$ cat src/rtl/hazard_scoreboard.sv
// hazard_scoreboard
//
// Pipeline hazard controller sitting beside the ID stage. Instead of comparing
// the ID sources against EX/MEM destinations, it keeps two countdowns per
// architectural register:
//   fwd_cnt[r] : cycles until the pending result for r can be forwarded
//                (nonzero only while a load is in flight)
//   wb_cnt[r]  : cycles until the pending result for r reaches the register
//                file (branch targets are read there, not forwarded)
// A saturating counter of bubble cycles is kept for performance debug.
//
// Ports
//   clk, rst           : clock, synchronous active-high reset
//   id_valid           : ID holds a real instruction
//   opcode             : ID opcode (BR_OP_MASK selects branch ops reading rb)
//   ra, rb             : ID source registers
//   ra_used, rb_used   : ID actually reads ra / rb
//   rd, rd_we          : ID destination register and its write enable
//   is_load            : ID instruction is a memory read
//   branch_take        : branch resolved taken in EX this cycle
//   pc_en, if_id_en    : advance PC / IF-ID register
//   bubble             : insert NOP into ID/EX
//   flush              : squash IF/ID contents
//   stall_cycles       : saturating count of bubble cycles

module hazard_scoreboard #(
    parameter int          REG_AW     = 2,
    parameter int          LOAD_LAT   = 1,
    parameter int          WB_LAT     = 2,
    parameter int          CNT_W      = 2,
    parameter logic [15:0] BR_OP_MASK = 16'h0E00,
    parameter int          PERF_W     = 16
) (
    input  logic              clk,
    input  logic              rst,
    input  logic              id_valid,
    input  logic [3:0]        opcode,
    input  logic [REG_AW-1:0] ra,
    input  logic [REG_AW-1:0] rb,
    input  logic              ra_used,
    input  logic              rb_used,
    input  logic [REG_AW-1:0] rd,
    input  logic              rd_we,
    input  logic              is_load,
    input  logic              branch_take,
    output logic              pc_en,
    output logic              if_id_en,
    output logic              bubble,
    output logic              flush,
    output logic [PERF_W-1:0] stall_cycles
);

    localparam int NREGS = 2 ** REG_AW;
    localparam logic [CNT_W-1:0] LOAD_CNT = CNT_W'(LOAD_LAT);
    localparam logic [CNT_W-1:0] WB_CNT   = CNT_W'(WB_LAT);

    logic [CNT_W-1:0] fwd_cnt [NREGS];
    logic [CNT_W-1:0] wb_cnt  [NREGS];

    logic is_br;
    logic load_use;
    logic br_hz;
    logic issue;

    // Hazard detection uses the counters as they stand before this edge, so a
    // write issued this cycle never blocks the instruction that issues it.
    always_comb begin
        is_br    = BR_OP_MASK[opcode];
        load_use = id_valid &
                   ((ra_used & (fwd_cnt[ra] != '0)) |
                    (rb_used & (fwd_cnt[rb] != '0)));
        br_hz    = id_valid & is_br & (wb_cnt[rb] != '0);
    end

    // Control outputs. A taken branch squashes ID, so any hazard the squashed
    // instruction would have raised is irrelevant and no bubble is inserted.
    // While reset is asserted the pipe runs freely with no flush.
    always_comb begin
        pc_en    = 1'b1;
        if_id_en = 1'b1;
        bubble   = 1'b0;
        flush    = 1'b0;
        if (!rst) begin
            if (branch_take) begin
                flush = 1'b1;
            end else if (load_use || br_hz) begin
                pc_en    = 1'b0;
                if_id_en = 1'b0;
                bubble   = 1'b1;
            end
        end
    end

    assign issue = id_valid & ~branch_take & ~bubble & ~rst;

    // Countdowns: everything ticks toward zero; a newly issued writer reloads
    // its destination, overriding the tick so the newest writer wins.
    always_ff @(posedge clk) begin
        if (rst) begin
            for (int i = 0; i < NREGS; i++) begin
                fwd_cnt[i] <= '0;
                wb_cnt[i]  <= '0;
            end
        end else begin
            for (int i = 0; i < NREGS; i++) begin
                if (issue && rd_we && (rd == i[REG_AW-1:0])) begin
                    fwd_cnt[i] <= is_load ? LOAD_CNT : '0;
                    wb_cnt[i]  <= WB_CNT;
                end else begin
                    if (fwd_cnt[i] != '0) fwd_cnt[i] <= fwd_cnt[i] - 1'b1;
                    if (wb_cnt[i]  != '0) wb_cnt[i]  <= wb_cnt[i]  - 1'b1;
                end
            end
        end
    end

    // Bubble-cycle counter, sticks at all-ones instead of wrapping.
    always_ff @(posedge clk) begin
        if (rst) begin
            stall_cycles <= '0;
        end else if (bubble && (stall_cycles != '1)) begin
            stall_cycles <= stall_cycles + 1'b1;
        end
    end

endmodule
$ cat config.mk
export PLATFORM = ihp-sg13g2
export DESIGN_NAME = hazard_scoreboard
export DESIGN_NICKNAME = d
export VERILOG_FILES = /design/src/rtl/hazard_scoreboard.sv
export SDC_FILE = /design/constraint.sdc
export NUM_CORES = 1
export LEC_CHECK = 0
export BUFFER_PORTS_ARGS = -buffer_cell sg13g2_buf_4
export CORE_ASPECT_RATIO = 0.8
export CORE_UTILIZATION = 40
export CTS_BUF_LIST = sg13g2_buf_4 sg13g2_buf_8
export DETAILED_ROUTE_END_ITERATION = 8
export PLACE_DENSITY_LB_ADDON = 0.2
export SLEW_MARGIN = 0
export SYNTH_ARGS = -nofsm -noshare
export SYNTH_HDL_FRONTEND = slang
export SYNTH_SLANG_ARGS = --single-unit
$ cat constraint.sdc
create_clock -name clk -period 1.7 [get_ports clk]
set_input_delay 0.17 -clock clk [delete_from_list [all_inputs] [get_ports clk]]
set_output_delay 0.17 -clock clk [all_outputs]
set_load 0.03 [all_outputs]
Yosys cells after proc, flatten, opt, wreduce, memory -nomap -nowiden
Memories as Yosys holds them, arrays and structs flattened.
Cells that the tools add are included.
{ "totals": {"regBits": 16, "ram_bits": 16, "mem_bits_ro": 16, "output_inout_bits": 20, "elab_cells": 137, "n_memories": 3} }
{ "op_classes": {"n_addsub": 9, "magnitude_cmp": 1, "eq_ne": 4, "n_mux": 72, "bitwise": 28, "reduce_logical": 19} }
{ "mem_list": {"columns": ["memory", "depth", "width", "rd", "rd_clocked_by_memory_dff", "wr", "line_no", "text"], "rows": [
  ["(name not given)", 16, 1, 1, 0, 0, "68", "is_br = BR_OP_MASK[opcode];"],
  ["fwd_cnt", 4, 2, 6, 0, 4, "57", "logic [CNT_W-1:0] fwd_cnt [NREGS];"],
  ["wb_cnt", 4, 2, 5, 0, 4, "58", "logic [CNT_W-1:0] wb_cnt [NREGS];"]
]} }
{ "ops": {"columns": ["operator", "count"], "rows": [
  ["1-bit 2-to-1 mux", 56],
  ["2-bit 2-to-1 mux", 16],
  ["2-bit nonzero test", 11],
  ["1-bit bitwise OR", 17],
  ["16-bit by 1-bit adder with 16-bit output (second input constant)", 1],
  ["16-bit != test (second input constant)", 1],
  ["2-bit by 1-bit subtractor with 2-bit output (second input constant)", 8],
  ["1-bit bitwise AND", 8],
  ["1-bit logical AND", 6],
  ["4-bit by 5-bit less-than comparator with 1-bit output (second input constant)", 1],
  ["2-bit equality test (second input constant)", 2],
  ["1-bit NOT", 3],
  ["2-bit by 1-bit equality test with 1-bit output (second input constant)", 1],
  ["2-bit zero test", 1],
  ["1-bit logical OR", 1]
]} }

Logic depth before layout (Yosys ltp)
Gate-level depths: netlist of run 1.
An unclocked memory read counts as a cell.
{ "depth": {"depth_word": 19, "mapped_depth": 8, "mapped_depth_nobuf": 7} }

Worst setup path before layout of run 1
No wires, ideal clock.
{ "synth_timing": {"kind": "register to register", "start": "reg stall_cycles[0]", "end": "reg stall_cycles[12]", "setup_time_ns": 0.122, "arrival_time_ns": 1.269, "t_required_ns": 1.578, "setup_slack_ns": 0.309, "path_stages_with_launch": 7, "n_path_buf": 0, "synth_period_minus_slack_ns": 1.391, "cell_sequence": "dfrbpq_1 and4_1 and3_1 and4_1 nand4_1 nor3_1 mux2_1"} }
{ "synth_via": {"elab_chain_cells": 2, "elab_cells_between_ends": 3} }
{ "synth_rtl": {"columns": ["item", "line_no", "text"], "rows": [
  ["start: declaration", "50", "output logic [PERF_W-1:0] stall_cycles"],
  ["start signal: assignment", "122", "stall_cycles <= stall_cycles + 1'b1;"],
  ["branches (longest 2 deep; another with 16-bit by 1-bit adder with 16-bit output)", null, null]
]} }
Several ways; the timed one is not identified.
A chain may end at the register's enable or synchronous reset.

==> results of run 1 <==
[cell type report]
cell class	instances	area share, %
Clock buffer	9	3.18
Inverter	23	3.05
Multi-Input combinational cell	122	35.0
Sequential cell	32	38.2
Tie cell	32	5.66
Timing Repair Buffer	47	14.9
[cells by family after synthesis]
logic type,after synthesis,share of synthesized area (%)
buf+inv,31,5.95
mux,17,11.5
flops,32,49.0
simple gates,94,29.4
compound gates,10,3.51
other cells,1,0.227
xor+xnor,1,0.454
[flip-flops by register name, indices dropped and copies added, names as in the netlist]
signal / flops
fwd_cnt: 8
stall_cycles: 16
wb_cnt: 8
[power by group through the flow]
stage	clock (uW)	combinational, uW	sequential [uW]
5_1_grt	414	76.9	1020
3_3_place_gp	0	68.1	1030
6_report	369	69.4	1020
2_1_floorplan	0	34.9	1030
4_1_cts	382	69.0	1020
3_5_place_dp	0	68.9	1030
[routing by layer]
metal | GRT usage, % | share of wire, % | vias up
Metal1 | - | - | 797
Metal5 | 0 | 0 | -
Metal4 | 0 | 0.47 | 0
Metal3 | 9.04 | 43 | 6
Metal2 | 13.0 | 56 | 589
[path summary, 6_finish.rpt]
kind,start,endpoint
worst max-delay path,fwd_cnt[2][0]$_SDFFCE_PN0P_,bubble
worst min-delay path,is_load,fwd_cnt[3][0]$_DFFE_PP_
worst max register to register,stall_cycles[0]$_SDFFE_PP0P_,stall_cycles[12]$_SDFFE_PP0P_
worst min register to register,wb_cnt[1][0]$_SDFFCE_PN0P_,wb_cnt[1][0]$_SDFFCE_PN0P_
[repair_timing]
action	4_1_cts	5_1_grt
resized for setup	0	1
setup buffers	0	1
setup endpoints to repair	0	3
hold buffers	0	0
[layout by cell type, fill, tap and decap left out, drive strengths merged, types with 6 or more instances in the layout]
cell / synthesis / routed
buf: 8 / 56
dfrbpq: 32 / 32
tiehi: 1 / 32
inv: 23 / 23
nor2: 15 / 15
mux2: 14 / 14
nor4: 11 / 11
or2: 9 / 9
nor3: 8 / 8
nor2b: 8 / 8
nand2: 8 / 8
and2: 7 / 7
and4: 7 / 7
nand3: 6 / 6
[worst register-to-register path, stage by stage, from the launching register on]
cell and delay (ns):
dfrbpq_1 0.23, and4_1 0.22, and3_1 0.17, and4_1 0.23, nand4_1 0.13, nor3_1 0.12
mux2_1 0.18
[through the flow]
stage               util [%]  area [um^2]  hold slack (ns)  instances  power [uW]
floorplan                  -         3430            0.251        217        1070
global placement        52.8         3960            0.264        255        1100
detailed placement      52.8         3960            0.268        255        1100
CTS                     54.5         4090            0.150        264        1470
global route            54.6         4100            0.136        265        1510
finish                  54.6         4100            0.155        265        1460
==> results.py, run 1 <==
metrics = {
    "outcome": {
        "status": "finished, final reports clean",
    },
    "yosys": {
        "synth-seq-area-share_pct": 49.0,
        "synth_top_area_share_pct": 49.0,
        "yosys.area.top_type": "dfrbpq_1",
        "synth_area_per_cell_um2": 17.2,
        "synth.most_common_cell": "dfrbpq_1",
        "synth_area_leaders": "dfrbpq_1 49%, mux2_1 7.9%, inv_1 3.9%",
        "synth_area_um2": 3200,
        "ys_seq_elements": 32,
        "synthCells": 186,
        "yosys_most_used_dff": "dfrbpq_1",
        "synth_cell_type_count": 30,
        "synth_warnings": 1,
        "synthTopCellsByCount": "32 x dfrbpq_1, 23 x inv_1, 14 x mux2_1, 14 x nor2_1, 9 x or2_1",
    },
    "timing": {
        "slew_headroom_pct": 89.4,
        "post-route-period-util_pct": 90.5,
        "rsz0062_at_grt": "false",
        "slew_violations": 0,
        "hold_viol_final": 0,
        "tightest_slew_ns": 0.265,
        "fanout_violations": 0,
        "setup-tns-final_ns": 0,
        "fmax_ghz": 0.650,
        "finalWorstSetupSlack_ns": 0.162,
        "setup_viol": 0,
        "min_period_ns": 1.54,
        "fin_skew_ns": 0.00526,
    },
    "drt": {
        "wirelength_um": 5550,
        "antenna_left": 0,
        "wl_per_cell_um": 20.9,
        "dr_wl_metal4_um": 26,
        "vias_per_cell": 5.25,
        "remaining_drc_errors": 0,
        "first_iter_violations": 50,
        "wl_metal2_um": 3140,
        "drtPass1Iterations": 4,
        "route.metal3.wl_um": 2390,
        "num_vias": 1392,
    },
    "critical_path": {
        "startpoint_type": "flip-flop",
        "r2r_slack_ns": 0.29,
        "cp.arrival_ns": 1.37,
        "crit_chain": "or2_1, mux4_1, a22oi_1, nand2_2, buf_2, nand2_1, inv_1, buf_4",
        "cp_top_family": "simple AND/OR/NAND/NOR gates",
        "crit_required_ns": 1.53,
        "path_buf_inv": 3,
        "path_max_fanout": 8,
        "path_depth": 8,
        "ff2ff_path_depth": 6,
        "timing_worst_setup_path_type": "reg -> out",
        "crit_slowest_cell": "dfrbpq_1",
        "cpPeakStageDelay_ns": 0.19,
        "cp-end-kind": "primary output",
    },
    "cells_and_area": {
        "n_fill_cell": 416,
        "drive_gt1_share_pct": 20.0,
        "diodes": 0,
        "multiInputGateArea_um2": 1440,
        "regArea_um2": 1570,
        "areaGrowthSynthToFinish_pct": 28.2,
        "fin_nets": 285,
    },
    "pwr": {
        "netSwitchingFraction_pct": 14.4,
        "power_density_nw_per_um2": 356,
        "vdd_drop_max_uv": 2250,
        "combPwrFrac_pct": 4.8,
        "p_sw_uw": 210,
        "p_int_uw": 1250,
        "p_clk_share_pct": 25.3,
        "seq_power_share_pct": 70.0,
        "power_leakage_uw": 0.233,
    },
    "floorplan": {
        "die_area_um2": 15500,
        "start_util_pct": 42.6,
        "rows": 20,
        "die_h_um": 115,
        "taps": 0,
        "core_um2": 7510,
        "io_pins": 38,
        "die_w_um": 135,
    },
    "global_route": {
        "grt_pass1_wl_um": 8880,
        "grt_pass1_vias": 1513,
        "antenna_found_initial": 0,
        "grt_max_degree": 9,
        "grt_use_total_pct": 5.39,
        "globalRouteOverflowTotal": 0,
    },
    "clock_tree": {
        "insertion_delay_ns": 0.22,
        "cts_made_buffers": 9,
        "clk_pin_slew_worst_paths_ns": 0.04,
        "h-tree-depth": 3,
        "clockRootBuffer": "buf_4",
        "cts.path.max_buffers": 2,
        "tritoncts": "built",
        "cts_sinks": 32,
    },
    "placement": {
        "dpl_worst_slack_ns": 0.272,
        "globalplace.congestion": 0.486,
        "port_buffers": 37,
        "place_hpwl_um": 4470,
    },
    "hold_path": {
        "worstHoldPathType": "in -> reg",
        "hold_depth": 2,
    },
    "run": {
        "maxCapViolCount": 0,
    },
}
Power figures use the tool's default switching activity.
==> inputs of run 2 (changes only) <==
--- a/config.mk
+++ b/config.mk
@@ -11,6 +11,7 @@
 export CTS_BUF_LIST = sg13g2_buf_4 sg13g2_buf_8
 export DETAILED_ROUTE_END_ITERATION = 8
 export PLACE_DENSITY_LB_ADDON = 0.2
+export SETUP_SLACK_MARGIN = 0.2
 export SLEW_MARGIN = 0
 export SYNTH_ARGS = -nofsm -noshare
 export SYNTH_HDL_FRONTEND = slang
==> results.py, run 2 (same netlist as run 1, synthesis figures left out) <==
metrics = {
    "outcome": {
        "status": "finished, final reports clean",
    },
    "timing": {
        "fin_skew_ns": 0.00525,
        "slew_headroom_pct": 91.2,
        "fmax_ghz": 0.700,
        "tightest_slew_ns": 0.221,
        "hold_viol_final": 0,
        "post-route-period-util_pct": 84.1,
        "fin_hold_ws_ns": 0.154,
        "fanout_violations": 0,
        "slew_violations": 0,
        "min_period_ns": 1.43,
        "rsz0062_at_grt": "true",
        "setup_viol": 0,
        "setup-tns-final_ns": 0,
    },
    "drt": {
        "drtPass1Iterations": 4,
        "vias_per_cell": 5.22,
        "remaining_drc_errors": 0,
        "num_vias": 1436,
        "first_iter_violations": 50,
        "wirelength_um": 5670,
        "antenna_left": 0,
        "wl_per_cell_um": 20.6,
    },
    "pwr": {
        "vdd_drop_max_uv": 2170,
        "power_leakage_uw": 0.229,
        "p_total_uw": 1460,
        "power_density_nw_per_um2": 347,
    },
    "clock_tree": {
        "cts_sinks": 32,
        "cts_made_buffers": 9,
        "clockRootBuffer": "buf_4",
        "clk_pin_slew_worst_paths_ns": 0.04,
        "cts.path.max_buffers": 2,
        "tritoncts": "built",
        "h-tree-depth": 3,
        "hold_buffers": 0,
        "insertion_delay_ns": 0.22,
    },
    "cells_and_area": {
        "finalNonFillerCells": 275,
        "areaGrowthSynthToFinish_pct": 31.4,
        "largest_register_ffs": 16,
        "fin_nets": 295,
        "mostFrequentLayoutCells": "46 x buf_4, 32 x tiehi, 31 x dfrbpq_1",
        "layout_commonest_cell": "buf_4",
        "reg_top3": "stall_cycles x16, fwd_cnt x8, wb_cnt x8",
        "diodes": 0,
        "largest_register": "stall_cycles",
        "design_area_um2": 4210,
        "drive_gt1_share_pct": 21.8,
    },
    "critical_path": {
        "cp-end-kind": "primary output",
        "timing_worst_setup_path_type": "reg -> out",
        "startpoint_type": "flip-flop",
        "crit_required_ns": 1.53,
        "cp.arrival_ns": 1.26,
        "r2r_end": "fwd_cnt[0][0]$_SDFFCE_PN0P_",
        "ff2ff_path_depth": 7,
        "r2r_slack_ns": 0.28,
        "r2r-start": "fwd_cnt[2][0]$_SDFFCE_PN0P_",
        "path_max_fanout": 6,
    },
    "placement": {
        "place_hpwl_um": 4470,
        "placedCellCount": 255,
        "port_buffers": 37,
        "placed_cell_area_um2": 3960,
        "globalplace.congestion": 0.486,
    },
    "run": {
        "maxCapViolCount": 0,
    },
    "floorplan": {
        "rows": 20,
        "die_w_um": 135,
        "start_util_pct": 42.6,
        "io_pins": 38,
        "die_area_um2": 15500,
        "taps": 0,
        "core_um2": 7510,
        "die_h_um": 115,
    },
    "hold_path": {
        "hold_end": "fwd_cnt[2][0]$_SDFFCE_PN0P_",
        "hold_depth": 2,
        "min-delay-start": "is_load",
        "worstHoldPathType": "in -> reg",
    },
    "global_route": {
        "globalRouteOverflowTotal": 0,
        "antenna_found_initial": 0,
        "grt_use_total_pct": 5.42,
        "grt_pass1_vias": 1519,
        "grt_max_degree": 9,
        "grt_pass1_wl_um": 8940,
    },
}
-- run 2: cell count changes in the layout (fill, tap and decap cells not counted), sizes merged --
cell	change
buf	+10
-- run 2: per-layer routing --
metal / GRT usage [%] / wire length [um] / up-vias
Metal5: 0 / 0 / -
Metal2: 13.2 / 3230 / 612
Metal4: 0 / 28 / 0
Metal1: - / - / 817
Metal3: 9.04 / 2420 / 7
-- run 2: worst max-delay path by stage --
stage                                                to                    startpoint  slack, ns  cells past startpoint
final                                            bubble   fwd_cnt[2][0]$_SDFFCE_PN0P_       0.27                      8
after global routing        fwd_cnt[0][0]$_SDFFCE_PN0P_   fwd_cnt[2][0]$_SDFFCE_PN0P_       0.18                      7
after CTS                                        bubble       fwd_cnt[3][0]$_DFFE_PP_       0.22                      8
after detailed placement   stall_cycles[8]$_SDFFE_PP0P_       fwd_cnt[3][0]$_DFFE_PP_       0.27                      8
after global placement     stall_cycles[8]$_SDFFE_PP0P_       fwd_cnt[3][0]$_DFFE_PP_       0.26                      8
after floorplan           stall_cycles[12]$_SDFFE_PP0P_  stall_cycles[0]$_SDFFE_PP0P_       0.31                      6
-- run 2: cell type report --
class	instances	area [um^2]
fillers	408	3310
flip-flops and latches	32	1570
multi-input cells	122	1450
repair buffers	57	700
tie cells	32	232
clock buffers	9	131
inverters	23	127
-- run 2: critical path, stage by stage, from the launching register on --
cell,delay (ns)
dfrbpq_2,0.19
or2_1,0.12
mux4_1,0.19
a22oi_1,0.15
nand2_2,0.11
buf_8,0.10
nand2_2,0.05
inv_2,0.04
buf_4,0.09
-- run 2: timing repair --
action,CTS,global route
pin swaps,2,6
setup buffers,2,9
endpoints found under the setup margin,3,7
gates resized for setup,1,9
-- run 2: power breakdown --
group	total, uW	switching, uW	internal (uW)
combinational	71.3	34.6	36.6
clock	369	176	193
sequential	1020	0.818	1020
total	1460	211	1250
-- run 2: through the flow --
step | worst slack, ns | utilization [%]
final | 0.271 | 56.0
after global routing | 0.180 | 56.0
after CTS | 0.223 | 54.7
after detailed placement | 0.272 | 52.8
after global placement | 0.263 | 52.8
after floorplan | 0.309 | -
==> inputs of run 3 (changes only) <==
==> constraint.sdc (replaced) <==
create_clock -name clk -period 1.35 [get_ports clk]
set_input_delay 0.135 -clock clk [delete_from_list [all_inputs] [get_ports clk]]
set_output_delay 0.135 -clock clk [all_outputs]
set_load 0.03 [all_outputs]
==> results.py, run 3 (same netlist as run 1, synthesis figures left out) <==
metrics = {
    "timing": {
        "fin_skew_ns": 0.00726,
        "slew_headroom_pct": 91.3,
        "tightest_slew_ns": 0.218,
        "rsz0062_at_grt": "true",
        "hold_viol_final": 0,
        "finalWorstSetupSlack_ns": -0.0882,
        "fanout_violations": 0,
        "setup_viol": 19,
        "slew_violations": 0,
        "post-route-period-util_pct": 107,
        "min_period_ns": 1.44,
        "fmax_ghz": 0.695,
    },
    "drt": {
        "top_layer": "Metal4",
        "wl_per_cell_um": 20.4,
        "num_vias": 1490,
        "wirelength_um": 6110,
        "antenna_left": 0,
        "route.metal3.wl_um": 2490,
        "vias_per_cell": 4.97,
        "remaining_drc_errors": 0,
        "drtPass1Iterations": 4,
        "dr_wl_metal4_um": 50,
        "wl_metal2_um": 3570,
        "first_iter_violations": 74,
    },
    "floorplan": {
        "die_h_um": 115,
        "rows": 20,
        "io_pins": 38,
        "core_um2": 7510,
        "taps": 0,
        "die_area_um2": 15500,
        "start_util_pct": 42.6,
        "die_w_um": 135,
    },
    "cells_and_area": {
        "areaGrowthSynthToFinish_pct": 43.1,
        "mostFrequentLayoutCells": "43 x buf_4, 32 x tiehi, 27 x inv_1",
        "fin_nets": 315,
        "multiInputGateArea_um2": 1510,
        "finalNonFillerCells": 300,
        "design_area_um2": 4580,
        "regArea_um2": 1580,
        "layout_commonest_cell": "buf_4",
        "largest_register": "stall_cycles",
        "fin_util_pct": 61.0,
        "largest_register_ffs": 16,
        "n_fill_cell": 406,
        "reg_top3": "stall_cycles x16, fwd_cnt x8, wb_cnt x8",
        "diodes": 0,
        "drive_gt1_share_pct": 28.3,
    },
    "critical_path": {
        "path_common_cell": "buf_1",
        "path_max_fanout": 4,
        "cp-startpoint": "wb_cnt[3][0]$_SDFFCE_PN0P_",
        "r2r_slack_ns": -0.09,
        "cp.arrival_ns": 1.55,
        "cp_top_family": "buffers and inverters",
        "crit_chain": "or2_1, mux4_1, a22oi_1, buf_1, buf_1, buf_2, a21oi_2, buf_8, nand3_1, mux2_1",
        "path_buf_inv": 4,
        "cp-end-kind": "flip-flop",
        "crit_slowest_cell": "dfrbpq_1",
        "crit_required_ns": 1.46,
        "startpoint_type": "flip-flop",
        "timing_worst_setup_path_type": "reg -> reg",
        "r2r-start": "wb_cnt[3][0]$_SDFFCE_PN0P_",
        "path_depth": 10,
        "cp-endpoint": "stall_cycles[5]$_SDFFE_PP0P_",
        "ff2ff_path_depth": 10,
        "r2r_end": "stall_cycles[5]$_SDFFE_PP0P_",
        "cpPeakStageDelay_ns": 0.19,
    },
    "pwr": {
        "p_sw_uw": 286,
        "vdd_drop_max_uv": 3180,
        "p_total_uw": 1880,
        "combPwrFrac_pct": 5.0,
        "seq_power_share_pct": 68.6,
        "p_int_uw": 1590,
        "netSwitchingFraction_pct": 15.3,
        "power_density_nw_per_um2": 409,
        "power_leakage_uw": 0.211,
        "p_clk_share_pct": 26.4,
    },
    "global_route": {
        "globalRouteOverflowTotal": 0,
        "antenna_found_initial": 0,
        "grt_pass1_vias": 1644,
        "grt_max_degree": 9,
        "grt_use_total_pct": 5.93,
        "grt_pass1_wl_um": 9820,
    },
    "clock_tree": {
        "clk_pin_slew_worst_paths_ns": 0.04,
        "h-tree-depth": 3,
        "clockRootBuffer": "buf_4",
        "insertion_delay_ns": 0.23,
        "tritoncts": "built",
        "cts.path.max_buffers": 2,
        "cts_sinks": 32,
        "cts_made_buffers": 9,
    },
    "placement": {
        "port_buffers": 37,
        "globalplace.congestion": 0.473,
        "placedCellCount": 267,
        "dpl_worst_slack_ns": 0.0446,
        "place_hpwl_um": 4660,
        "placed_cell_area_um2": 4080,
    },
    "run": {
        "maxCapViolCount": 0,
    },
    "outcome": {
        "status": "finished, violations left",
        "violations": "negative setup slack",
    },
    "hold_path": {
        "worstHoldPathType": "in -> reg",
    },
}
-- run 3: area by class of cell --
class | count | area share, %
Clock buffer | 9 | 2.85
Clock inverter | 5 | 0.594
Inverter | 23 | 2.85
Multi-Input combinational cell | 122 | 33.0
Sequential cell | 32 | 34.5
Tie cell | 32 | 5.07
Timing Repair Buffer | 77 | 21.1
-- run 3: what timing repair did --
item / in CTS / in global routing
hold buffers: 0 / 0
resized for setup: 26 / 8
pin swaps: 17 / 10
setup buffers: 15 / 4
setup endpoints to repair: 32 / 35
-- run 3: worst min-delay path by stage --
| stage | start | endpoint | slack, ns | depth (start not counted) |
|---|---|---|---|---|
| 2_1_floorplan | wb_cnt[1][0]$_SDFFCE_PN0P_ | wb_cnt[1][0]$_SDFFCE_PN0P_ | 0.25 | 1 |
| 3_3_place_gp | wb_cnt[3][0]$_SDFFCE_PN0P_ | wb_cnt[3][0]$_SDFFCE_PN0P_ | 0.26 | 1 |
| 3_5_place_dp | wb_cnt[2][0]$_SDFFCE_PN0P_ | wb_cnt[2][0]$_SDFFCE_PN0P_ | 0.27 | 1 |
| 4_1_cts | is_load | fwd_cnt[3][0]$_DFFE_PP_ | 0.1 | 2 |
| 5_1_grt | is_load | fwd_cnt[3][0]$_DFFE_PP_ | 0.09 | 2 |
| 6_report | is_load | fwd_cnt[3][0]$_DFFE_PP_ | 0.11 | 2 |
-- run 3: per-layer routing --
| metal | vias to the layer above | track usage, % |
|---|---|---|
| Metal1 | 867 | - |
| Metal2 | 612 | 15.6 |
| Metal3 | 11 | 9.01 |
| Metal4 | 0 | 0 |
| Metal5 | - | 0 |
-- run 3: stage by stage --
step           hold WS, ns  setup TNS [ns]
3_5_place_dp         0.267               0
4_1_cts             0.0988          -0.398
5_1_grt             0.0852           -3.01
6_report             0.110          -0.931
3_3_place_gp         0.263               0
2_1_floorplan        0.251               0
-- run 3: power groups by stage --
stage | Sequential (uW) | Combinational, uW | Clock [uW]
global route | 1280 | 104 | 561
detailed placement | 1300 | 86.7 | 0
floorplan | 1300 | 44.8 | 0
global placement | 1300 | 85.7 | 0
finish | 1290 | 94.5 | 495
CTS | 1280 | 90.9 | 516
-- run 3: worst register-to-register path, delay by kind of cell (launching register included) --
kind | cells | stage delay [ns]
AOI/OAI and AO/OA | 2 | 0.24
muxes | 2 | 0.35
buffers and inverters | 4 | 0.37
and+or+nand+nor | 2 | 0.17
DFF | 1 | 0.19
